This design was run with modified .lib files in place of the original ASAP7 PDK's. Gate delays, capacitances and power were changed (see the excerpt below), so these are not the results of the original ASAP7. The PDK's .lef, .gds and wire RC files are unchanged.

===== src/rtl/jtdd2_pkg.sv =====
// Shared types for the main/sub Z80 shared-RAM arbiter.
package jtdd2_pkg;
  typedef enum logic [1:0] {
    ST_IDLE   = 2'd0,
    ST_ACCESS = 2'd1,
    ST_DONE   = 2'd2
  } arb_state_t;

  typedef enum logic {
    OWN_MAIN = 1'b0,
    OWN_SUB  = 1'b1
  } owner_t;

  localparam int AW_DEF = 9;
  localparam int DW_DEF = 8;
endpackage


===== src/rtl/jtdd2_shared_arb_if.sv =====
// CPU-side and RAM-side bus of the shared-RAM arbiter.
interface jtdd2_shared_arb_if #(
  parameter int AW = jtdd2_pkg::AW_DEF,
  parameter int DW = jtdd2_pkg::DW_DEF
);
  logic          main_cs, main_wrn, main_ok, main_lock, lock_ack;
  logic [AW-1:0] main_addr;
  logic [DW-1:0] main_din, main_dout;
  logic          sub_cs, sub_wrn, sub_ok;
  logic [AW-1:0] sub_addr;
  logic [DW-1:0] sub_din, sub_dout;
  logic [AW-1:0] ram_addr;
  logic [DW-1:0] ram_din, ram_q;
  logic          ram_we;

  modport slave (
    input  main_cs, main_wrn, main_addr, main_din, main_lock,
    input  sub_cs, sub_wrn, sub_addr, sub_din, ram_q,
    output main_dout, main_ok, lock_ack, sub_dout, sub_ok,
    output ram_addr, ram_din, ram_we
  );

  modport master (
    output main_cs, main_wrn, main_addr, main_din, main_lock,
    output sub_cs, sub_wrn, sub_addr, sub_din, ram_q,
    input  main_dout, main_ok, lock_ack, sub_dout, sub_ok,
    input  ram_addr, ram_din, ram_we
  );
endinterface


===== src/rtl/jtdd2_rr_pick.sv =====
// Two-input round-robin picker; a tie goes to the side not granted last.
module jtdd2_rr_pick import jtdd2_pkg::*; (
  input  logic clk,
  input  logic rst,
  input  logic req_main,
  input  logic req_sub,
  input  logic en,
  output logic gnt_main,
  output logic gnt_sub
);
  owner_t last_q, last_d;

  always_comb begin
    gnt_main = req_main & (~req_sub | (last_q == OWN_SUB));
    gnt_sub  = req_sub  & (~req_main | (last_q == OWN_MAIN));
    last_d   = last_q;
    if (en && gnt_main)     last_d = OWN_MAIN;
    else if (en && gnt_sub) last_d = OWN_SUB;
  end

  always_ff @(posedge clk) begin
    if (rst) last_q <= OWN_SUB;
    else     last_q <= last_d;
  end
endmodule


===== src/rtl/jtdd2_shared_arb.sv =====
// Main/sub CPU arbiter for one single-port shared RAM: IDLE -> ACCESS -> DONE,
// round-robin on ties, and a main-side lock that holds the sub CPU off.
module jtdd2_shared_arb import jtdd2_pkg::*; #(
  parameter int AW = AW_DEF,
  parameter int DW = DW_DEF
) (
  input logic                clk,
  input logic                rst,
  jtdd2_shared_arb_if.slave  bus
);
  arb_state_t    st_q, st_d;
  owner_t        own_q, own_d;
  logic [AW-1:0] addr_q, addr_d;
  logic [DW-1:0] din_q, din_d;
  logic [DW-1:0] mdout_q, mdout_d, sdout_q, sdout_d;
  logic          we_q, we_d, ack_q, ack_d;
  logic          sub_elig, gnt_main, gnt_sub, rd_done;

  assign sub_elig = bus.sub_cs & ~bus.main_lock;

  jtdd2_rr_pick u_pick (
    .clk      (clk),
    .rst      (rst),
    .req_main (bus.main_cs),
    .req_sub  (sub_elig),
    .en       (st_q == ST_IDLE),
    .gnt_main (gnt_main),
    .gnt_sub  (gnt_sub)
  );

  always_comb begin
    st_d    = st_q;
    own_d   = own_q;
    addr_d  = addr_q;
    din_d   = din_q;
    we_d    = we_q;
    mdout_d = mdout_q;
    sdout_d = sdout_q;
    case (st_q)
      ST_IDLE: begin
        if (gnt_main) begin
          st_d   = ST_ACCESS;
          own_d  = OWN_MAIN;
          addr_d = bus.main_addr;
          din_d  = bus.main_din;
          we_d   = ~bus.main_wrn;
        end else if (gnt_sub) begin
          st_d   = ST_ACCESS;
          own_d  = OWN_SUB;
          addr_d = bus.sub_addr;
          din_d  = bus.sub_din;
          we_d   = ~bus.sub_wrn;
        end
      end
      ST_ACCESS: st_d = ST_DONE;
      ST_DONE: begin
        st_d = ST_IDLE;
        if (!we_q) begin
          if (own_q == OWN_MAIN) mdout_d = bus.ram_q;
          else                   sdout_d = bus.ram_q;
        end
      end
      default: st_d = ST_IDLE;
    endcase
    // Lock is granted only when no sub cycle can still be in flight.
    ack_d = bus.main_lock & (ack_q | (st_q == ST_IDLE) |
                             ((st_q == ST_DONE) & (own_q == OWN_MAIN)));
  end

  always_ff @(posedge clk) begin
    if (rst) begin
      st_q    <= ST_IDLE;
      own_q   <= OWN_MAIN;
      addr_q  <= '0;
      din_q   <= '0;
      we_q    <= 1'b0;
      mdout_q <= '0;
      sdout_q <= '0;
      ack_q   <= 1'b0;
    end else begin
      st_q    <= st_d;
      own_q   <= own_d;
      addr_q  <= addr_d;
      din_q   <= din_d;
      we_q    <= we_d;
      mdout_q <= mdout_d;
      sdout_q <= sdout_d;
      ack_q   <= ack_d;
    end
  end

  // Read data is forwarded straight from the RAM during DONE so it is valid with ok.
  assign rd_done       = (st_q == ST_DONE) & ~we_q;
  assign bus.main_ok   = (st_q == ST_DONE) & (own_q == OWN_MAIN);
  assign bus.sub_ok    = (st_q == ST_DONE) & (own_q == OWN_SUB);
  assign bus.main_dout = (rd_done && own_q == OWN_MAIN) ? bus.ram_q : mdout_q;
  assign bus.sub_dout  = (rd_done && own_q == OWN_SUB)  ? bus.ram_q : sdout_q;
  assign bus.ram_addr  = addr_q;
  assign bus.ram_din   = din_q;
  assign bus.ram_we    = (st_q == ST_ACCESS) & we_q & ~rst;
  assign bus.lock_ack  = ack_q;
endmodule


===== src/flat_wrapper.sv =====
// flat-port wrapper written by rule: the top's interface ports become plain ports
module jtdd2_shared_arb_flat import jtdd2_pkg::*;
#(
  parameter int AW = AW_DEF,
  parameter int DW = DW_DEF
)
  (clk, rst, bus_main_cs, bus_main_wrn, bus_main_addr, bus_main_din, bus_main_lock, bus_sub_cs, bus_sub_wrn, bus_sub_addr, bus_sub_din, bus_ram_q, bus_main_dout, bus_main_ok, bus_lock_ack, bus_sub_dout, bus_sub_ok, bus_ram_addr, bus_ram_din, bus_ram_we);
  jtdd2_shared_arb_if #(.AW(AW), .DW(DW)) bus_i ();
  input logic clk;
  input logic rst;
  input wire logic [$bits(bus_i.main_cs)-1:0] bus_main_cs;
  input wire logic [$bits(bus_i.main_wrn)-1:0] bus_main_wrn;
  input wire logic [$bits(bus_i.main_addr)-1:0] bus_main_addr;
  input wire logic [$bits(bus_i.main_din)-1:0] bus_main_din;
  input wire logic [$bits(bus_i.main_lock)-1:0] bus_main_lock;
  input wire logic [$bits(bus_i.sub_cs)-1:0] bus_sub_cs;
  input wire logic [$bits(bus_i.sub_wrn)-1:0] bus_sub_wrn;
  input wire logic [$bits(bus_i.sub_addr)-1:0] bus_sub_addr;
  input wire logic [$bits(bus_i.sub_din)-1:0] bus_sub_din;
  input wire logic [$bits(bus_i.ram_q)-1:0] bus_ram_q;
  output wire logic [$bits(bus_i.main_dout)-1:0] bus_main_dout;
  output wire logic [$bits(bus_i.main_ok)-1:0] bus_main_ok;
  output wire logic [$bits(bus_i.lock_ack)-1:0] bus_lock_ack;
  output wire logic [$bits(bus_i.sub_dout)-1:0] bus_sub_dout;
  output wire logic [$bits(bus_i.sub_ok)-1:0] bus_sub_ok;
  output wire logic [$bits(bus_i.ram_addr)-1:0] bus_ram_addr;
  output wire logic [$bits(bus_i.ram_din)-1:0] bus_ram_din;
  output wire logic [$bits(bus_i.ram_we)-1:0] bus_ram_we;
  assign bus_i.main_cs = bus_main_cs;
  assign bus_i.main_wrn = bus_main_wrn;
  assign bus_i.main_addr = bus_main_addr;
  assign bus_i.main_din = bus_main_din;
  assign bus_i.main_lock = bus_main_lock;
  assign bus_i.sub_cs = bus_sub_cs;
  assign bus_i.sub_wrn = bus_sub_wrn;
  assign bus_i.sub_addr = bus_sub_addr;
  assign bus_i.sub_din = bus_sub_din;
  assign bus_i.ram_q = bus_ram_q;
  assign bus_main_dout = bus_i.main_dout;
  assign bus_main_ok = bus_i.main_ok;
  assign bus_lock_ack = bus_i.lock_ack;
  assign bus_sub_dout = bus_i.sub_dout;
  assign bus_sub_ok = bus_i.sub_ok;
  assign bus_ram_addr = bus_i.ram_addr;
  assign bus_ram_din = bus_i.ram_din;
  assign bus_ram_we = bus_i.ram_we;
  jtdd2_shared_arb #(.AW(AW), .DW(DW)) u_core (.clk(clk), .rst(rst), .bus(bus_i));
endmodule

===== config.mk =====
export PLATFORM = asap7
export DESIGN_NAME = jtdd2_shared_arb_flat
export DESIGN_NICKNAME = d
export VERILOG_FILES = /design/src/rtl/jtdd2_pkg.sv /design/src/rtl/jtdd2_shared_arb_if.sv /design/src/rtl/jtdd2_rr_pick.sv /design/src/rtl/jtdd2_shared_arb.sv /design/src/flat_wrapper.sv
export SDC_FILE = /design/constraint.sdc
export NUM_CORES = 1
export LEC_CHECK = 0
export BUFFER_PORTS_ARGS = -buffer_cell BUFx4_ASAP7_75t_R
export CAP_MARGIN = 15
export CORE_ASPECT_RATIO = 1.4
export CORE_MARGIN = 1.2
export CORE_UTILIZATION = 45
export CORNER = TC
export CTS_CLUSTER_SIZE = 16
export DETAILED_ROUTE_END_ITERATION = 8
export GPL_ROUTABILITY_DRIVEN = 1
export MAX_ROUTING_LAYER = M5
export PLACE_DENSITY = 0.73
export SLEW_MARGIN = 15
export SYNTH_ARGS = -nofsm -noshare
export SYNTH_HDL_FRONTEND = slang
export SYNTH_SLANG_ARGS = --single-unit
export TC_NLDM_LIB_FILES = /design/modified/asap7sc7p5t_AO_RVT_TT_nldm_211120.lib /design/modified/asap7sc7p5t_INVBUF_RVT_TT_nldm_220122.lib /design/modified/asap7sc7p5t_OA_RVT_TT_nldm_211120.lib /design/modified/asap7sc7p5t_SIMPLE_RVT_TT_nldm_211120.lib /design/modified/asap7sc7p5t_SEQ_RVT_TT_nldm_220123.lib

===== constraint.sdc =====
# times in ps, capacitances in fF
create_clock -name clk -period 730 [get_ports clk]
set_clock_uncertainty 20 [all_clocks]
set_input_delay 109.5 -clock clk [delete_from_list [all_inputs] [get_ports clk]]
set_output_delay 109.5 -clock clk [all_outputs]
set_load 3 [all_outputs]

===== asap7_excerpts/config.mk =====
# Excerpt of asap7/config.mk
# A value set with ?= is a default, which the design's own settings replace.
export DONT_USE_CELLS          = *x1p*_ASAP7* *xp*_ASAP7*
export DONT_USE_CELLS          += SDF* ICG*
export MIN_ROUTING_LAYER       ?= M2
export MIN_CLK_ROUTING_LAYER   ?= M4
export MAX_ROUTING_LAYER       ?= M7

===== asap7_excerpts/tech.lef =====
# Excerpt of asap7/lef/asap7_tech_1x_201209.lef
LAYER M2
  TYPE ROUTING ;
  DIRECTION HORIZONTAL ;
  WIDTH 0.018 ;
  PITCH 0.045 0.036 ;
END M2
LAYER M3
  TYPE ROUTING ;
  DIRECTION VERTICAL ;
  PITCH 0.036 ;
  WIDTH 0.018 ;
END M3
LAYER M4
  TYPE ROUTING ;
  DIRECTION HORIZONTAL ;
  PITCH 0.048 ;
  WIDTH 0.024 ;
END M4
LAYER M5
  TYPE ROUTING ;
  DIRECTION VERTICAL ;
  PITCH 0.048 ;
  WIDTH 0.024 ;
END M5
LAYER M6
  TYPE ROUTING ;
  DIRECTION HORIZONTAL ;
  PITCH 0.064 ;
  WIDTH 0.032 ;
END M6
LAYER M7
  TYPE ROUTING ;
  DIRECTION VERTICAL ;
  PITCH 0.064 ;
  WIDTH 0.032 ;
  TYPE ROUTING ;
  DIRECTION VERTICAL ;
END M7
# Excerpt of asap7/lef/asap7sc7p5t_28_R_1x_220121a.lef
SITE asap7sc7p5t
  CLASS CORE ;
  SIZE 0.054 BY 0.270 ;
END asap7sc7p5t

===== asap7_excerpts/setRC.tcl =====
# Excerpt of asap7/setRC.tcl
# Resistance in kohm and capacitance in fF, per um of wire. Final timing uses extracted values instead.
set_layer_rc -layer M2 -resistance 4.62311E-02 -capacitance 1.84542E-01
set_layer_rc -layer M3 -resistance 3.63251E-02 -capacitance 1.53955E-01
set_layer_rc -layer M4 -resistance 2.03083E-02 -capacitance 1.89434E-01
set_layer_rc -layer M5 -resistance 1.93005E-02 -capacitance 1.71593E-01
set_layer_rc -layer M6 -resistance 1.18619E-02 -capacitance 1.76146E-01
set_layer_rc -layer M7 -resistance 1.25311E-02 -capacitance 1.47030E-01
set_wire_rc -signal -resistance 3.23151E-02 -capacitance 1.73323E-01
set_wire_rc -clock -resistance 5.13971E-02 -capacitance 1.44549E-01

===== asap7_excerpts/modified/cells.lib =====
/* modified .lib: these are not the original PDK's values */
/* Excerpt of the modified library that the flow read. It holds, for a selection of cell families,
   the type with the most total area after synthesis of the first run. It also covers part of the
   worst setup path after synthesis of the first run. Some of that path's arcs have their delay
   table, with only the index points near the path's slews and loads. Of an arc's conditions, only
   those that set its delay on the path are kept. The other tables are samples, cut to their first
   index points. Units and nominal conditions, the same in each file, are given once. Other cells,
   attributes and tables are omitted. */
/* /design/modified/asap7sc7p5t_AO_RVT_TT_nldm_211120.lib (modified) */
library (asap7sc7p5t_AO_RVT_TT_nldm_211120) {
  delay_model : table_lookup;
  capacitive_load_unit (1,ff);
  leakage_power_unit : "1pW";
  time_unit : "1ps";
  voltage_unit : "1V";
  nom_voltage : 0.7;
  lu_table_template (delay_template_7x7_x1) {
    variable_1 : input_net_transition;
    variable_2 : total_output_net_capacitance;
  }
  power_lut_template (power_template_7x7_x1) {
    variable_1 : input_transition_time;
    variable_2 : total_output_net_capacitance;
  }
  cell (AOI211x1_ASAP7_75t_R) {
    area : 0.17496;
    leakage_power () {
      value : 102.451;
    }
    pin (Y) {
      direction : output;
      function : "(!A1 * !B * !C) + (!A2 * !B * !C)";
      max_capacitance : 46.08;
      timing () {
        related_pin : "A1";
        timing_sense : negative_unate;
        timing_type : combinational;
        cell_rise (delay_template_7x7_x1) {
          index_1 ("5, 10, 20");
          index_2 ("0.72, 1.44, 2.88");
          values ( \
            "15.5436, 20.4532, 30.2181", \
            "17.0681, 21.991, 31.7732", \
            "19.6038, 24.5864, 34.3797" \
          );
        }
      }
      internal_power () {
        related_pin : "C";
        when : "(!A1 * !A2 * !B)";
        rise_power (power_template_7x7_x1) {
          index_1 ("5, 10");
          index_2 ("0.72, 1.44");
          values ( \
            "0.146942, 0.148871", \
            "0.143348, 0.145209" \
          );
        }
      }
    }
    pin (A1) {
      direction : input;
      capacitance : 0.952768;
      rise_capacitance : 0.943499;
      fall_capacitance : 0.952768;
    }
    pin (A2) {
      direction : input;
      capacitance : 1.04987;
      rise_capacitance : 1.03156;
      fall_capacitance : 1.04987;
    }
    pin (B) {
      direction : input;
      capacitance : 1.02158;
      rise_capacitance : 1.00568;
      fall_capacitance : 1.02158;
    }
    pin (C) {
      direction : input;
      capacitance : 1.11846;
      rise_capacitance : 1.11846;
      fall_capacitance : 1.11767;
    }
  }
}
/* /design/modified/asap7sc7p5t_INVBUF_RVT_TT_nldm_220122.lib (modified) */
library (asap7sc7p5t_INVBUF_RVT_TT_nldm_211120) {
  lu_table_template (delay_template_7x7_x1) {
    variable_1 : input_net_transition;
    variable_2 : total_output_net_capacitance;
  }
  cell (BUFx12f_ASAP7_75t_R) {
    area : 0.26244;
    pin (Y) {
      direction : output;
      function : "A";
      max_capacitance : 368.64;
      timing () {
        related_pin : "A";
        timing_sense : positive_unate;
        timing_type : combinational;
        cell_fall (delay_template_7x7_x1) {
          index_1 ("20, 40");
          index_2 ("5.76, 11.52, 23.04");
          values ( \
            "35.0284, 38.8487, 45.2147", \
            "44.6939, 48.6403, 55.1822" \
          );
        }
      }
    }
    pin (A) {
      direction : input;
      capacitance : 2.22574;
      rise_capacitance : 2.22574;
      fall_capacitance : 2.22434;
    }
  }
  cell (BUFx6f_ASAP7_75t_R) {
    area : 0.1458;
    leakage_power () {
      value : 822.637;
    }
    pin (Y) {
      direction : output;
      function : "A";
      max_capacitance : 184.32;
    }
    pin (A) {
      direction : input;
      capacitance : 1.14273;
      rise_capacitance : 1.14161;
      fall_capacitance : 1.14273;
    }
  }
  cell (INVx1_ASAP7_75t_R) {
    area : 0.04374;
    leakage_power () {
      value : 64.9717;
    }
    pin (Y) {
      direction : output;
      function : "!A";
      max_capacitance : 46.08;
    }
    pin (A) {
      direction : input;
      capacitance : 0.638526;
      rise_capacitance : 0.638526;
      fall_capacitance : 0.638236;
    }
  }
  cell (INVx4_ASAP7_75t_R) {
    area : 0.08748;
    pin (Y) {
      direction : output;
      function : "!A";
      max_capacitance : 184.32;
      timing () {
        related_pin : "A";
        timing_sense : negative_unate;
        timing_type : combinational;
        cell_fall (delay_template_7x7_x1) {
          index_1 ("20, 40, 80");
          index_2 ("2.88, 5.76");
          values ( \
            "10.6562, 14.3672", \
            "13.9564, 19.1455", \
            "18.1684, 25.3508" \
          );
        }
      }
    }
    pin (A) {
      direction : input;
      capacitance : 2.40654;
      rise_capacitance : 2.40618;
      fall_capacitance : 2.40654;
    }
  }
}
/* /design/modified/asap7sc7p5t_OA_RVT_TT_nldm_211120.lib (modified) */
library (asap7sc7p5t_OA_RVT_TT_nldm_211120) {
  lu_table_template (delay_template_7x7_x1) {
    variable_1 : input_net_transition;
    variable_2 : total_output_net_capacitance;
  }
  power_lut_template (power_template_7x7_x1) {
    variable_1 : input_transition_time;
    variable_2 : total_output_net_capacitance;
  }
  cell (OA211x2_ASAP7_75t_R) {
    area : 0.11664;
    leakage_power () {
      value : 190.135;
    }
    pin (Y) {
      direction : output;
      function : "(A1 * B * C) + (A2 * B * C)";
      max_capacitance : 92.16;
      internal_power () {
        related_pin : "C";
        when : "(!A1 * A2 * B)";
        rise_power (power_template_7x7_x1) {
          index_1 ("5, 10");
          index_2 ("1.44, 2.88, 5.76");
          values ( \
            "0.127716, 0.131911, 0.137271", \
            "0.126378, 0.130668, 0.136396" \
          );
        }
      }
    }
    pin (A1) {
      direction : input;
      capacitance : 0.566187;
      rise_capacitance : 0.560423;
      fall_capacitance : 0.566187;
    }
    pin (A2) {
      direction : input;
      capacitance : 0.599613;
      rise_capacitance : 0.599315;
      fall_capacitance : 0.599613;
    }
    pin (B) {
      direction : input;
      capacitance : 0.456822;
      rise_capacitance : 0.456822;
      fall_capacitance : 0.449557;
    }
    pin (C) {
      direction : input;
      capacitance : 0.469167;
      rise_capacitance : 0.469167;
      fall_capacitance : 0.459193;
    }
  }
  cell (OA21x2_ASAP7_75t_R) {
    area : 0.10206;
    pin (Y) {
      direction : output;
      function : "(A1 * B) + (A2 * B)";
      max_capacitance : 92.16;
      timing () {
        related_pin : "B";
        timing_sense : positive_unate;
        timing_type : combinational;
        when : "(A1 * !A2)";
        cell_rise (delay_template_7x7_x1) {
          index_1 ("20, 40, 80");
          index_2 ("2.88, 5.76, 11.52");
          values ( \
            "31.5037, 38.4595, 51.3201", \
            "35.9808, 42.9974, 55.9034", \
            "42.7373, 49.8326, 62.816" \
          );
        }
      }
    }
    pin (A1) {
      direction : input;
      capacitance : 0.643433;
      rise_capacitance : 0.634688;
      fall_capacitance : 0.643433;
    }
    pin (A2) {
      direction : input;
      capacitance : 0.678474;
      rise_capacitance : 0.677352;
      fall_capacitance : 0.678474;
    }
    pin (B) {
      direction : input;
      capacitance : 0.664279;
      rise_capacitance : 0.664279;
      fall_capacitance : 0.655529;
    }
  }
}
/* /design/modified/asap7sc7p5t_SIMPLE_RVT_TT_nldm_211120.lib (modified) */
library (asap7sc7p5t_SIMPLE_RVT_TT_nldm_211120) {
  lu_table_template (delay_template_7x7_x1) {
    variable_1 : input_net_transition;
    variable_2 : total_output_net_capacitance;
  }
  cell (AND3x1_ASAP7_75t_R) {
    area : 0.08748;
    leakage_power () {
      value : 166.254;
    }
    pin (Y) {
      direction : output;
      function : "(A * B * C)";
      max_capacitance : 46.08;
      timing () {
        related_pin : "A";
        timing_sense : positive_unate;
        timing_type : combinational;
        cell_rise (delay_template_7x7_x1) {
          index_1 ("5, 10");
          index_2 ("0.72, 1.44");
          values ( \
            "20.808, 24.4013", \
            "22.039, 25.6773" \
          );
        }
      }
    }
    pin (A) {
      direction : input;
      capacitance : 0.86694;
      rise_capacitance : 0.86598;
      fall_capacitance : 0.86694;
    }
    pin (B) {
      direction : input;
      capacitance : 0.812932;
      rise_capacitance : 0.812932;
      fall_capacitance : 0.795418;
    }
    pin (C) {
      direction : input;
      capacitance : 0.811866;
      rise_capacitance : 0.811866;
      fall_capacitance : 0.792737;
    }
  }
  cell (NAND2x1_ASAP7_75t_R) {
    area : 0.08748;
    leakage_power () {
      value : 189.77;
    }
    pin (Y) {
      direction : output;
      function : "(!A) + (!B)";
      max_capacitance : 46.08;
      timing () {
        related_pin : "B";
        timing_sense : negative_unate;
        timing_type : combinational;
        cell_rise (delay_template_7x7_x1) {
          index_1 ("10, 20");
          index_2 ("0.72, 1.44");
          values ( \
            "16.1576, 20.9381", \
            "21.1604, 26.68" \
          );
        }
      }
    }
    pin (A) {
      direction : input;
      capacitance : 1.31694;
      rise_capacitance : 1.31694;
      fall_capacitance : 1.26878;
    }
    pin (B) {
      direction : input;
      capacitance : 1.31714;
      rise_capacitance : 1.31516;
      fall_capacitance : 1.31714;
    }
  }
  cell (NOR2x1_ASAP7_75t_R) {
    area : 0.08748;
    leakage_power () {
      value : 183.821;
    }
    pin (Y) {
      direction : output;
      function : "(!A * !B)";
      max_capacitance : 46.08;
      timing () {
        related_pin : "A";
        timing_sense : negative_unate;
        timing_type : combinational;
        cell_rise (delay_template_7x7_x1) {
          index_1 ("5, 10, 20");
          index_2 ("0.72, 1.44, 2.88");
          values ( \
            "11.0154, 14.3454, 20.9054", \
            "12.8, 16.1562, 22.7504", \
            "15.6334, 19.3681, 25.9976" \
          );
        }
      }
    }
    pin (A) {
      direction : input;
      capacitance : 1.04141;
      rise_capacitance : 1.00229;
      fall_capacitance : 1.04141;
    }
    pin (B) {
      direction : input;
      capacitance : 1.05787;
      rise_capacitance : 1.05787;
      fall_capacitance : 1.0553;
    }
  }
  cell (OR4x1_ASAP7_75t_R) {
    area : 0.10206;
    leakage_power () {
      value : 149.229;
    }
    pin (Y) {
      direction : output;
      function : "(A) + (B) + (C) + (D)";
      max_capacitance : 46.08;
      timing () {
        related_pin : "D";
        timing_sense : positive_unate;
        timing_type : combinational;
        cell_fall (delay_template_7x7_x1) {
          index_1 ("10, 20, 40, 80");
          index_2 ("0.72, 1.44, 2.88");
          values ( \
            "43.3373, 48.0042, 55.5918", \
            "45.4813, 50.1723, 57.7591", \
            "49.4054, 54.0827, 61.631", \
            "55.0369, 59.8604, 67.7081" \
          );
        }
      }
    }
    pin (A) {
      direction : input;
      capacitance : 0.751181;
      rise_capacitance : 0.751181;
      fall_capacitance : 0.746547;
    }
    pin (B) {
      direction : input;
      capacitance : 0.695337;
      rise_capacitance : 0.681753;
      fall_capacitance : 0.695337;
    }
    pin (C) {
      direction : input;
      capacitance : 0.690199;
      rise_capacitance : 0.676657;
      fall_capacitance : 0.690199;
    }
    pin (D) {
      direction : input;
      capacitance : 0.714712;
      rise_capacitance : 0.699038;
      fall_capacitance : 0.714712;
    }
  }
}
/* /design/modified/asap7sc7p5t_SEQ_RVT_TT_nldm_220123.lib (modified) */
library (asap7sc7p5t_SEQ_RVT_TT_nldm_220123) {
  lu_table_template (delay_template_7x7) {
    variable_1 : input_net_transition;
    variable_2 : total_output_net_capacitance;
  }
  power_lut_template (passive_power_template_7x1) {
    variable_1 : input_transition_time;
  }
  cell (DFFHQNx1_ASAP7_75t_R) {
    area : 0.2916;
    leakage_power () {
      value : 289.469;
    }
    pin (QN) {
      direction : output;
      function : "IQN";
      max_capacitance : 46.08;
      timing () {
        related_pin : "CLK";
        timing_sense : non_unate;
        timing_type : rising_edge;
        cell_rise (delay_template_7x7) {
          index_1 ("5, 10");
          index_2 ("5.76, 11.52");
          values ( \
            "64.9722, 86.0071", \
            "66.5129, 87.5479" \
          );
        }
      }
    }
    pin (CLK) {
      direction : input;
      capacitance : 0.517462;
      rise_capacitance : 0.517169;
      fall_capacitance : 0.517462;
      internal_power () {
        when : "(!D * !QN)";
        fall_power (passive_power_template_7x1) {
          index_1 ("5, 10");
          values ( \
            "0.56236, 0.558997" \
          );
        }
      }
    }
    pin (D) {
      direction : input;
      capacitance : 0.609116;
      rise_capacitance : 0.609116;
      fall_capacitance : 0.60572;
    }
    ff (IQN,IQNN) {
      clocked_on : "CLK";
      next_state : "!D";
    }
  }
}

Results with the modified .lib:
# After elaboration in Yosys (flattened, before gate mapping)
# Index checks and enable logic that the tools add are counted.
classes:
  reduce_logical: 10
  muxes: 15
  n_eq_ne: 3
  bitwise: 22
op_table:
  columns: ["op", "count"]
  rows:
  - ["$mux W8", 4]
  - ["$mux W9", 2]
  - ["$and A1 B1 Y1", 9]
  - ["$not A1 Y1", 9]
  - ["$mux W1", 6]
  - ["$reduce_and A3 Y1", 2]
  - ["$logic_and A1 B1 Y1", 4]
  - ["$mux W2", 2]
  - ["$or A1 B1 Y1", 4]
  - ["$pmux W2 S2", 1]
  - ["$reduce_bool A2 Y1", 2]
  - ["$ne A3 B1 Y1 const B", 1]
  - ["$eq A2 B1 Y1 const B", 1]
  - ["$eq A2 B2 Y1 const B", 1]
  - ["$logic_not A2 Y1", 1]
  - ["$reduce_and A2 Y1", 1]
word_totals:
  ff_bits: 39
  input_bits: 49
  word_cells: 59
  out_inout_bits: 37

# Logic depth before layout (Yosys ltp)
# Gate-level depths: netlist of the first run.
logic_depth:
  depth_word: 7
  depth_mapped: 6
  depth_no_buf: 4

# Cells and area by module
# From an unflattened synthesis of the first run, not the netlist that was laid out.
unflattened:
  cells_unflattened: 244
  area_unflattened_um2: 30.458
by_module_without_submodules:
  columns: ["module", "instances", "cells_each", "seq_area_each_um2", "area_per_inst_um2"]
  rows:
  - ["jtdd2_shared_arb", 1, 235, 11.081, 29.524]
  - ["jtdd2_rr_pick", 1, 9, 0.292, 0.933]

# Least setup slack after synthesis of the first run
# OpenSTA, ideal clock, no wires.
synth_timing:
  path_kind: "flip-flop to output port"
  start: "register u_core.st_q[0]"
  end: "output port bus_sub_dout[0]"
  stages_incl_launch_ff: 7
  arrival_time_ps: 271.8
  setup_slack_ps: 328.7
  required_ps: 600.5
  n_path_buf: 2
  cell_sequence: "DFFHQNx1 > INVx4 > OR4x1 > BUFx6f > BUFx12f > NAND2x1 > OA21x2"
synth_between:
  elab_chain_cells: 4
synth_lines:
  columns: ["element", "line", "rtl"]
  rows:
  - ["start, declared", "jtdd2_shared_arb.sv:11", "arb_state_t st_q, st_d;"]
  - ["start signal, assigned", "jtdd2_shared_arb.sv:81", "st_q <= st_d;"]
  - ["$eq A2 B2 Y1", "jtdd2_shared_arb.sv:93", "assign rd_done = (st_q == ST_DONE) & ~we_q;"]
  - ["$and A1 B1 Y1", "jtdd2_shared_arb.sv:93", null]
  - ["$logic_and A1 B1 Y1", "jtdd2_shared_arb.sv:97", "assign bus.sub_dout = (rd_done && own_q == OWN_SUB) ? bus.ram_q : sdout_q;"]
  - ["$mux W8", "jtdd2_shared_arb.sv:97", null]
  - ["end, declared", "flat_wrapper.sv:24", "output wire logic [$bits(bus_i.sub_dout)-1:0] bus_sub_dout;"]
# Every way passes these cells.

# Worst setup path after layout of the first run
layout_timing:
  start: "register u_core.st_q[0]"
  end: "output port bus_sub_dout[1]"
# The elaborated chain is that of the path after synthesis.

# Use of the excerpt's cells after synthesis of the first run
synth_cell_usage:
  columns: ["cell_type", "count", "total_area_um2"]
  rows:
  - ["DFFHQNx1", 39, 11.372]
  - ["OA211x2", 35, 4.082]
  - ["OA21x2", 35, 3.572]
  - ["AOI211x1", 17, 2.974]
  - ["INVx1", 59, 2.581]
  - ["NAND2x1", 18, 1.575]
  - ["BUFx6f", 6, 0.875]
  - ["BUFx12f", 2, 0.525]
  - ["AND3x1", 3, 0.262]
  - ["OR4x1", 2, 0.204]
  - ["NOR2x1", 2, 0.175]
  - ["INVx4", 1, 0.087]
  - ["types not in the excerpt (12)", 43, 4.010]
  - ["all cells", 262, 32.295]

# Cell delays on the worst setup path before layout of the first run
# OpenSTA, ideal clock, no wires.
synth_path_start:
  path_kind: "flip-flop to output port"
  launch_clk_at_ps: 0.0
synth_arcs:
  columns: ["cell_type", "arc", "edges", "input_slew_ps", "fanout", "output_load_fF", "arc_delay_ps"]
  rows:
  - ["DFFHQNx1", "CLK->QN", "rise->rise", 0.0, 5, 7.41, 69.5]
  - ["INVx4", "A->Y", "rise->fall", 66.3, 4, 3.50, 18.1]
  - ["OR4x1", "D->Y", "fall->fall", 21.0, 1, 1.14, 48.4]
  - ["BUFx6f", "A->Y", "fall->fall", 19.8, 6, 8.09, 40.4]
  - ["BUFx12f", "A->Y", "fall->fall", 22.7, 10, 8.87, 38.4]
  - ["NAND2x1", "B->Y", "fall->rise", 17.5, 2, 1.12, 22.9]
  - ["OA21x2", "B->Y", "rise->rise", 30.3, 1, 3.00, 34.1]
synth_path_end:
  arrival_time_ps: 271.8
  required_ps: 600.5
  setup_slack_ps: 328.7

Results with the modified .lib:
==> results of run 1 <==
[registers in the layout (all words and copies together), names as in the netlist]
register	cells
u_core.bus.lock_ack	1
u_core.bus.ram_addr	9
u_core.bus.ram_din	8
u_core.mdout_q	8
u_core.own_q	1
u_core.sdout_q	8
u_core.st_q	2
u_core.u_pick.last_q	1
u_core.we_q	1
[cell usage in the layout, fill, tap and decap left out]
cell / n
AND2x2: 2
AND3x1: 3
AO21x1: 18
AOI211x1: 17
AOI21x1: 1
BUFx16f: 1
BUFx2: 5
BUFx3: 2
BUFx4: 85
BUFx4f: 1
DFFHQNx1: 39
INVx1: 59
INVx3: 1
INVx4: 1
NAND2x1: 18
NAND2x2: 1
NOR2x1: 2
NOR2x2: 1
OA211x2: 35
OA21x2: 35
OAI21x1: 3
OAI22x1: 1
OR2x2: 1
OR3x1: 1
OR4x1: 2
[routing by layer]
metal  up-vias  track usage (%)  part of all wire [%]
M3         136            13.06                    46
M2        1224            14.10                    37
M4          40            2.596                   9.0
M1        1018                -                     -
M5           0            3.499                   7.1
M6           0                -                     0
M7           -                -                     0
[critical path, cell delays in order (launching register included)]
cell and delay, ps:
DFFHQNx1 85, INVx4 19, OR4x1 136, NAND2x1 72, OA21x2 36, BUFx4 46
[where the power goes]
| part | internal [mW] | total [mW] | leakage, nW | switching (mW) |
|---|---|---|---|---|
| Combinational | 0.0223 | 0.0469 | 46.0 | 0.0246 |
| Clock | 0.0178 | 0.0401 | 2.09 | 0.0223 |
| Sequential | 0.0680 | 0.0715 | 11.0 | 0.00348 |
| Total | 0.108 | 0.159 | 59.1 | 0.0504 |
[cell families after synthesis]
kind of cell / synth area share, %
AOI/OAI and AO/OA: 39.68
buffers and inverters: 16.25
DFF: 35.21
and+or+nand+nor: 8.849
[final timing paths]
check                                        end
hold / removal          u_core.we_q$_SDFFE_PP0P_
hold reg to reg   u_core.bus.lock_ack$_SDFF_PP0_
setup reg to reg  u_core.sdout_q[1]$_SDFFE_PP0P_
setup / recovery                 bus_sub_dout[1]
[final cells by class]
class | count | area (um2)
fill | 416 | 27.22
multi-input combinational | 141 | 15.67
sequential | 39 | 11.37
timing repair buffer | 87 | 8.850
inverter | 60 | 2.668
tap | 72 | 2.100
clock buffer | 7 | 0.8019
clock inverter | 1 | 0.07290
==> impl_metrics.env, run 1 <==
export IMPL_vias=2418
export IMPL_numCtsBuffers=5
export IMPL_reg2reg_depth=4
export IMPL_power_mw=0.1585
export IMPL_grt_pass1_wl_mm=1.053
export IMPL_io_buffers=85
export IMPL_cts_hold_buf=0
export IMPL_dp_cells=399
export IMPL_route_detailed_drc=0
export IMPL_io_pins=86
export IMPL_gp_congestion=0.5804
export IMPL_hold_class="primary input to flip-flop"
export IMPL_crit_path_end_kind="primary output"
export IMPL_drt_wl_total_um=621
export IMPL_crit_start="u_core.st_q[0]$_SDFFE_PP0P_"
export IMPL_syn_inst=262
export IMPL_avgRoutedWirePerCell_um=1.526
export IMPL_die_x_um=9.559
export IMPL_cp_required_ps=601
export IMPL_drtPass1Iterations=3
export IMPL_yosysWarnings=1
export IMPL_synth_common_cells="INVx1, DFFHQNx1, OA211x2, OA21x2"
export IMPL_leakage_nw=59.08
export IMPL_core_area_um2=68.76
export IMPL_root_buffer="BUFx2"
export IMPL_seq_area_frac_synth_pct=35.21
export IMPL_synth_most_common_cell="INVx1"
export IMPL_final_area_um2=41.54
export IMPL_clkTransAtPathRegs_ps=62
export IMPL_synth_nets=311
export IMPL_finalSetupViolCount=0
export IMPL_fin_cells=407
export IMPL_min_period_over_period_pct=84.85
export IMPL_worst_setup_path_start_kind="flip-flop"
export IMPL_synth_avg_cell_area_um2=0.1233
export IMPL_h_tree_depth=2
export IMPL_grt_max_degree=25
export IMPL_fmax_mhz=1615
export IMPL_nNetsFinal=383
export IMPL_drt_iter0_markers=29
export IMPL_antennaDiodeCount=0
export IMPL_synth_top_cell_area_share_pct=35.21
export IMPL_synth_ff_type="DFFHQNx1"
export IMPL_dp_worst_setup_slack_ps=215.5
export IMPL_synth_area_leader_cell="DFFHQNx1"
export IMPL_m4_length_um=56
export IMPL_placedInstanceArea_um2=40.66
export IMPL_tightest_slew_ps=251.1
export IMPL_grt_use_total_pct=8.849
export IMPL_area_growth_pct=28.62
export IMPL_cts_tree="done"
export IMPL_critPathKind="flip-flop to primary output"
export IMPL_layout_min_cycle_time_ps=619.4
export IMPL_cellPowerDensity_nw_per_um2=3816
export IMPL_hp_start="bus_sub_wrn"
export IMPL_fin_ws_ps=110.6
export IMPL_peakVddDrop_mv=1.261
export IMPL_grt_setup_unrepaired="false"
export IMPL_cp_data_arrival_time_ps=490
export IMPL_ys_ff_latch=39
export IMPL_cts_num_sinks=39
export IMPL_initial_core_util_pct=46.97
export IMPL_overflow=0
export IMPL_async_flop_share_pct=0
export IMPL_grt_pass1_vias=2506
export IMPL_crit_path_max_fanout=24
export IMPL_status="completed"
export IMPL_synth_area_um2=32.30
export IMPL_dp_hpwl_um=483.1
export IMPL_cts_repair_resized=0
export IMPL_synth_area_leaders="DFFHQNx1, OA211x2, OA21x2"
export IMPL_ys_types=24
export IMPL_route_m3_wl_um=287
export IMPL_viasPerCell=5.941
export IMPL_max_cap_violations=0
export IMPL_m2_length_um=232
export IMPL_cts_buffer_depth=2
export IMPL_tns_ps=0
export IMPL_slew_headroom_pct=21.53
export IMPL_layout_drive_gt1_share_pct=51.04
export IMPL_rows=36
export IMPL_rrSetupSlack_ps=335
export IMPL_dieArea_um2=118.8
export IMPL_final_util_pct=60.41
export IMPL_die_h_um=12.42
export IMPL_slew_violations=0
export IMPL_ant_nets=0
export IMPL_clk_latency_ps=91
export IMPL_hold_depth=3
export IMPL_finalHoldViolCount=0
export IMPL_r2r_start="u_core.st_q[0]$_SDFFE_PP0P_"
export IMPL_hold_slack_ps=44.39
export IMPL_cts_setup_buffers=0
No activity file was read; power rests on OpenSTA's default activity.
==> run 2: changes to the inputs <==
ABC_AREA = 1   (was not set)
PLACE_DENSITY = 0.75   (was 0.73)
clock period = 537 ps   (was 730 ps; I/O delays follow)
Results with the modified .lib:
==> run 2 against run 1 <==
Against the previous run:
- critical path depth increased by 1
- worst setup slack got worse by 62 ps
- global-route usage decreased by 0.27 points
- flip-flop and latch count unchanged
- first-iteration DRC count decreased by 28%
- combinational power increased by 54%
- largest cell class unchanged
==> impl_metrics.env, run 2 <==
export IMPL_peakVddDrop_mv=1.736
export IMPL_clk_latency_ps=93
export IMPL_die_x_um=9.788
export IMPL_final_cell_mix="BUFx4, INVx1, DFFHQNx1"
export IMPL_tns_ps=0
export IMPL_status="completed"
export IMPL_synth_most_common_cell="INVx1"
export IMPL_gp_congestion=0.5943
export IMPL_drt_iter0_markers=21
export IMPL_grt_max_degree=39
export IMPL_synth_nets=336
export IMPL_overflow=0
export IMPL_ys_ff_latch=39
export IMPL_cts_tree="done"
export IMPL_fmax_mhz=2047
export IMPL_die_h_um=12.74
export IMPL_path_common_cell="NOR2x1"
export IMPL_synth_common_cells="INVx1, DFFHQNx1, AOI21x1"
export IMPL_viasPerCell=5.287
export IMPL_area_growth_pct=29.59
export IMPL_io_pins=86
export IMPL_layout_min_cycle_time_ps=488.6
export IMPL_clkTransAtPathRegs_ps=69
export IMPL_avgRoutedWirePerCell_um=1.410
export IMPL_tightest_slew_ps=154.4
export IMPL_max_cap_violations=0
export IMPL_finalHoldViolCount=0
export IMPL_crit_path_end_kind="primary output"
export IMPL_worst_setup_path_start_kind="flip-flop"
export IMPL_cts_setup_buffers=0
export IMPL_internal_power_mw=0.1548
export IMPL_ys_types=21
export IMPL_p_switching_mw=0.07846
export IMPL_slew_violations=0
export IMPL_crit_slowest_cell="DFFHQNx1"
export IMPL_crit_path_max_fanout=8
export IMPL_seq_power_share_pct=41.0
export IMPL_crit_path_max_incr_delay_ps=75
export IMPL_crit_start="u_core.st_q[0]$_SDFFE_PP0P_"
export IMPL_power_mw=0.2333
export IMPL_p_clk_share_pct=28.1
export IMPL_yosysWarnings=1
export IMPL_synth_area_leader_cell="DFFHQNx1"
export IMPL_critPathKind="flip-flop to primary output"
export IMPL_root_buffer="BUFx2"
export IMPL_nNetsFinal=416
export IMPL_grt_pass1_wl_mm=1.080
export IMPL_vias=2337
export IMPL_route_detailed_drc=0
export IMPL_h_tree_depth=2
export IMPL_synth_area_leaders="DFFHQNx1, AOI21x1, INVx1"
export IMPL_cp_required_ps=436
export IMPL_antennaDiodeCount=0
export IMPL_dieArea_um2=124.7
export IMPL_io_buffers=85
export IMPL_layout_drive_gt1_share_pct=36.68
export IMPL_rows=37
export IMPL_cts_num_sinks=39
export IMPL_async_flop_share_pct=0
export IMPL_core_area_um2=73.37
export IMPL_combinationalPowerShare_pct=31.0
export IMPL_leakage_nw=67.65
export IMPL_drt_wl_total_um=623
export IMPL_path_cells="INVx1 > NOR2x1 > AND3x1 > NOR2x1 > NOR2x1 > BUFx4"
export IMPL_cts_buffer_depth=2
export IMPL_synth_area_um2=34.39
export IMPL_hp_start="bus_main_addr[3]"
export IMPL_min_period_over_period_pct=90.99
export IMPL_numCtsBuffers=5
export IMPL_final_common_cell="BUFx4"
export IMPL_grt_pass1_vias=2460
export IMPL_synth_ff_type="DFFHQNx1"
export IMPL_drtPass1Iterations=2
export IMPL_grt_use_total_pct=8.583
export IMPL_syn_inst=287
export IMPL_seq_area_frac_synth_pct=33.06
export IMPL_initial_core_util_pct=46.88
export IMPL_power_switching_share_pct=33.62
export IMPL_cellPowerDensity_nw_per_um2=5235
export IMPL_ant_nets=0
export IMPL_r2r_start="u_core.st_q[0]$_SDFFE_PP0P_"
export IMPL_synth_top_cell_area_share_pct=33.06
export IMPL_dp_hpwl_um=512.2
export IMPL_largest_register_ff_count=9
export IMPL_synth_avg_cell_area_um2=0.1198
export IMPL_grt_setup_unrepaired="false"
export IMPL_slew_headroom_pct=51.74
export IMPL_fillCellCount=438
export IMPL_cp_data_arrival_time_ps=388
export IMPL_finalSetupViolCount=0
export IMPL_hold_class="primary input to flip-flop"
[run 2: metrics by stage]
stage / instance area (um2) / util [%] / hold WS [ps] / instances / setup slack (ps)
global placement: 43.39 / 59.14 / 49.53 / 433 / 130.4
floorplan: 34.39 / - / 49.26 / 287 / 209.7
finish: 44.57 / 60.75 / 10.45 / 442 / 48.37
global route: 44.57 / 60.75 / 2.815 / 442 / 22.34
detailed placement: 43.39 / 59.14 / 50.52 / 433 / 124.4
CTS: 44.48 / 60.63 / 4.556 / 441 / 11.16
[run 2: cells by family after synthesis]
group | after synthesis | share of synthesized area (%)
flops | 39 | 33.06
simple gates | 97 | 30.10
compound gates | 61 | 20.60
buf+inv | 90 | 16.24
[run 2: power groups by stage]
stage               logic (mW)  registers (mW)  clock network [mW]
CTS                     0.0732          0.0956              0.0670
detailed placement      0.0731          0.0993                   0
global placement        0.0726          0.0992                   0
global route            0.0762          0.0960              0.0696
finish                  0.0722          0.0956              0.0655
floorplan               0.0537          0.0986                   0
[run 2: path summary, 6_finish.rpt]
kind	end	slack (ps)	cells after the start
max	bus_sub_dout[6]	48	6
min	u_core.bus.ram_addr[3]$_SDFFE_PP0P_	10	3
max reg2reg	u_core.we_q$_SDFFE_PP0P_	227	6
min reg2reg	u_core.bus.ram_din[7]$_SDFFE_PP0P_	49	3
[run 2: metal layers]
metal  up-vias  track usage [%]  wire length [um]
M1        1029                -                 -
M6           0                -                 0
M4          42            3.201                56
M5           0            2.574                33
M3         126            13.61               306
M2        1140            12.72               227
M7           -                -                 0
[run 2: worst max-delay path: cells and delay by family (launching register included)]
kind,cells,cell delay (ps)
DFF,1,75
and+or+nand+nor,4,144
buffers and inverters,2,73
[run 2: area by class of cell]
cell class | instances | area, um2 | share of cell area (%)
clock buffer | 7 | 1.006 | 2.257
clock inverter | 1 | 0.08748 | 0.1963
inverter | 73 | 3.281 | 7.360
multi-input combinational | 158 | 17.45 | 39.16
sequential | 39 | 11.37 | 25.52
tap | 74 | 2.158 | 4.841
timing repair buffer | 90 | 9.215 | 20.67
[run 2: what timing repair did]
action | in CTS | in global routing
gates resized for setup | 0 | 1
hold buffers | 0 | 1
endpoints found under the hold margin | 0 | 1
setup endpoints to repair | 0 | 8
==> run 3: changes to the inputs <==
PLACE_DENSITY = 0.86   (was 0.75)
SLEW_MARGIN = not set   (was 15)
TNS_END_PERCENT = 5   (was not set)
Results with the modified .lib:
==> run 3 against run 2 <==
Against the previous run:
- global-route usage decreased by 0.12 points
- flip-flop and latch count unchanged
- critical endpoint is now bus_sub_dout[7]
- register-to-register slack improved by 8 ps
- final cell count decreased by 0.45%
- worst setup slack improved by 3.7 ps
- die area unchanged
- maximum frequency increased by 0.77%
- sequential share of layout area increased by 0.36 points
- core utilization decreased by 0.83 points
==> impl_metrics.env, run 3 (synthesized netlist as in run 2, its figures left out) <==
export IMPL_finalSetupViolCount=0
export IMPL_min_period_over_period_pct=90.30
export IMPL_cts_repair_resized=0
export IMPL_rrSetupSlack_ps=234
export IMPL_clk_latency_ps=92
export IMPL_grt_pass1_vias=2430
export IMPL_crit_path_end_kind="primary output"
export IMPL_layout_drive_gt1_share_pct=36.34
export IMPL_cellPowerDensity_nw_per_um2=4768
export IMPL_largest_register_ff_count=9
export IMPL_overflow=0
export IMPL_leakage_nw=65.69
export IMPL_slew_violations=0
export IMPL_fin_cells=440
export IMPL_drt_iter0_markers=15
export IMPL_fmax_mhz=2062
export IMPL_cts_num_sinks=39
export IMPL_area_growth_pct=27.81
export IMPL_gp_congestion=0.5857
export IMPL_max_cap_violations=0
export IMPL_cts_buffer_depth=2
export IMPL_ant_nets=0
export IMPL_io_buffers=85
export IMPL_cts_tree="done"
export IMPL_hold_class="primary input to flip-flop"
export IMPL_final_cell_mix="BUFx4, INVx1, DFFHQNx1"
export IMPL_fin_ws_ps=52.12
export IMPL_initial_core_util_pct=46.88
export IMPL_grt_max_degree=39
export IMPL_io_pins=86
export IMPL_hp_start="bus_sub_wrn"
export IMPL_die_x_um=9.788
export IMPL_vias=2381
export IMPL_layout_min_cycle_time_ps=484.9
export IMPL_grt_pass1_wl_mm=1.053
export IMPL_clkTransAtPathRegs_ps=61
export IMPL_die_h_um=12.74
export IMPL_reg2reg_depth=5
export IMPL_route_detailed_drc=0
export IMPL_r2r_start="u_core.st_q[1]$_SDFFE_PP0P_"
export IMPL_finalHoldViolCount=0
export IMPL_fillCellCount=400
export IMPL_crit_path_max_fanout=8
export IMPL_grt_setup_unrepaired="false"
export IMPL_drtPass1Iterations=2
export IMPL_grt_use_total_pct=8.462
export IMPL_cts_hold_buf=0
export IMPL_avgRoutedWirePerCell_um=1.439
export IMPL_drt_wl_total_um=633
export IMPL_dieArea_um2=124.7
export IMPL_viasPerCell=5.411
export IMPL_dp_cells=433
export IMPL_whs_endpoint="u_core.we_q$_SDFFE_PP0P_"
export IMPL_antennaDiodeCount=0
export IMPL_cts_setup_buffers=0
export IMPL_worst_setup_path_start_kind="flip-flop"
export IMPL_hold_slack_ps=11.16
export IMPL_hold_depth=4
export IMPL_root_buffer="BUFx2"
export IMPL_tightest_slew_ps=165.3
export IMPL_dp_worst_setup_slack_ps=124.9
export IMPL_slew_headroom_pct=48.33
export IMPL_status="completed"
export IMPL_critPathKind="flip-flop to primary output"
export IMPL_r2r_end="u_core.bus.ram_addr[7]$_SDFFE_PP0P_"
export IMPL_peakVddDrop_mv=1.286
export IMPL_core_area_um2=73.37
export IMPL_dp_hpwl_um=525
export IMPL_rows=37
export IMPL_numCtsBuffers=5
export IMPL_cp_data_arrival_time_ps=384
export IMPL_final_common_cell="BUFx4"
export IMPL_nNetsFinal=415
export IMPL_tns_ps=0
export IMPL_h_tree_depth=2
export IMPL_power_mw=0.2096
export IMPL_cp_required_ps=436
## run 3: cell count changes in the layout (fill, tap and decap cells not counted)
cell and delta:
BUFx4f +1, BUFx2 -1, INVx3 +1, INVx4 -1, BUFx16f -2
## run 3: final cells by class
class	instances	area (um2)	area share, %
multi-input combinational	158	17.45	39.70
timing repair buffer	89	9.142	20.80
clock buffer	6	0.4811	1.095
inverter	73	3.281	7.463
sequential	39	11.37	25.87
tap	74	2.158	4.909
clock inverter	1	0.07290	0.1658
## run 3: per-layer routing
metal	global-route usage, %	vias up	routed length (um)
M2	12.33	1176	230
M3	13.12	139	302
M1	-	1026	-
M7	-	-	0
M6	-	0	0
M5	2.871	0	40
M4	3.457	40	60
## run 3: worst max-delay path by stage
stage                                start               end  slack (ps)  depth (start not counted)
6_report       u_core.st_q[0]$_SDFFE_PP0P_   bus_sub_dout[7]          52                          6
5_1_grt        u_core.st_q[0]$_SDFFE_PP0P_   bus_sub_dout[1]          24                          6
4_1_cts        u_core.st_q[0]$_SDFFE_PP0P_  bus_main_dout[0]          16                          6
3_5_place_dp   u_core.st_q[0]$_SDFFE_PP0P_  bus_main_dout[0]         125                          6
3_3_place_gp   u_core.st_q[0]$_SDFFE_PP0P_  bus_main_dout[0]         131                          6
2_1_floorplan  u_core.st_q[0]$_SDFFE_PP0P_  bus_main_dout[0]         210                          6
## run 3: per-stage QoR
stage | util (%) | area [um2]
global route | 59.92 | 43.96
finish | 59.92 | 43.96
detailed placement | 59.14 | 43.39
global placement | 59.14 | 43.39
CTS | 59.90 | 43.94
floorplan | - | 34.39
## run 3: where the power goes
part           internal (mW)  leakage (nW)  total [mW]  switching (mW)
Clock                 0.0128          1.06      0.0419          0.0292
Sequential            0.0924          11.0      0.0959         0.00345
Combinational         0.0294          53.6      0.0718          0.0423
Total                  0.135          65.7       0.210          0.0749
## run 3: critical path: stages (launching register included)
cell      delay, ps
DFFHQNx1         73
INVx1            25
NOR2x1           23
AND3x1           61
NOR2x1           40
NOR2x1           18
BUFx4            49
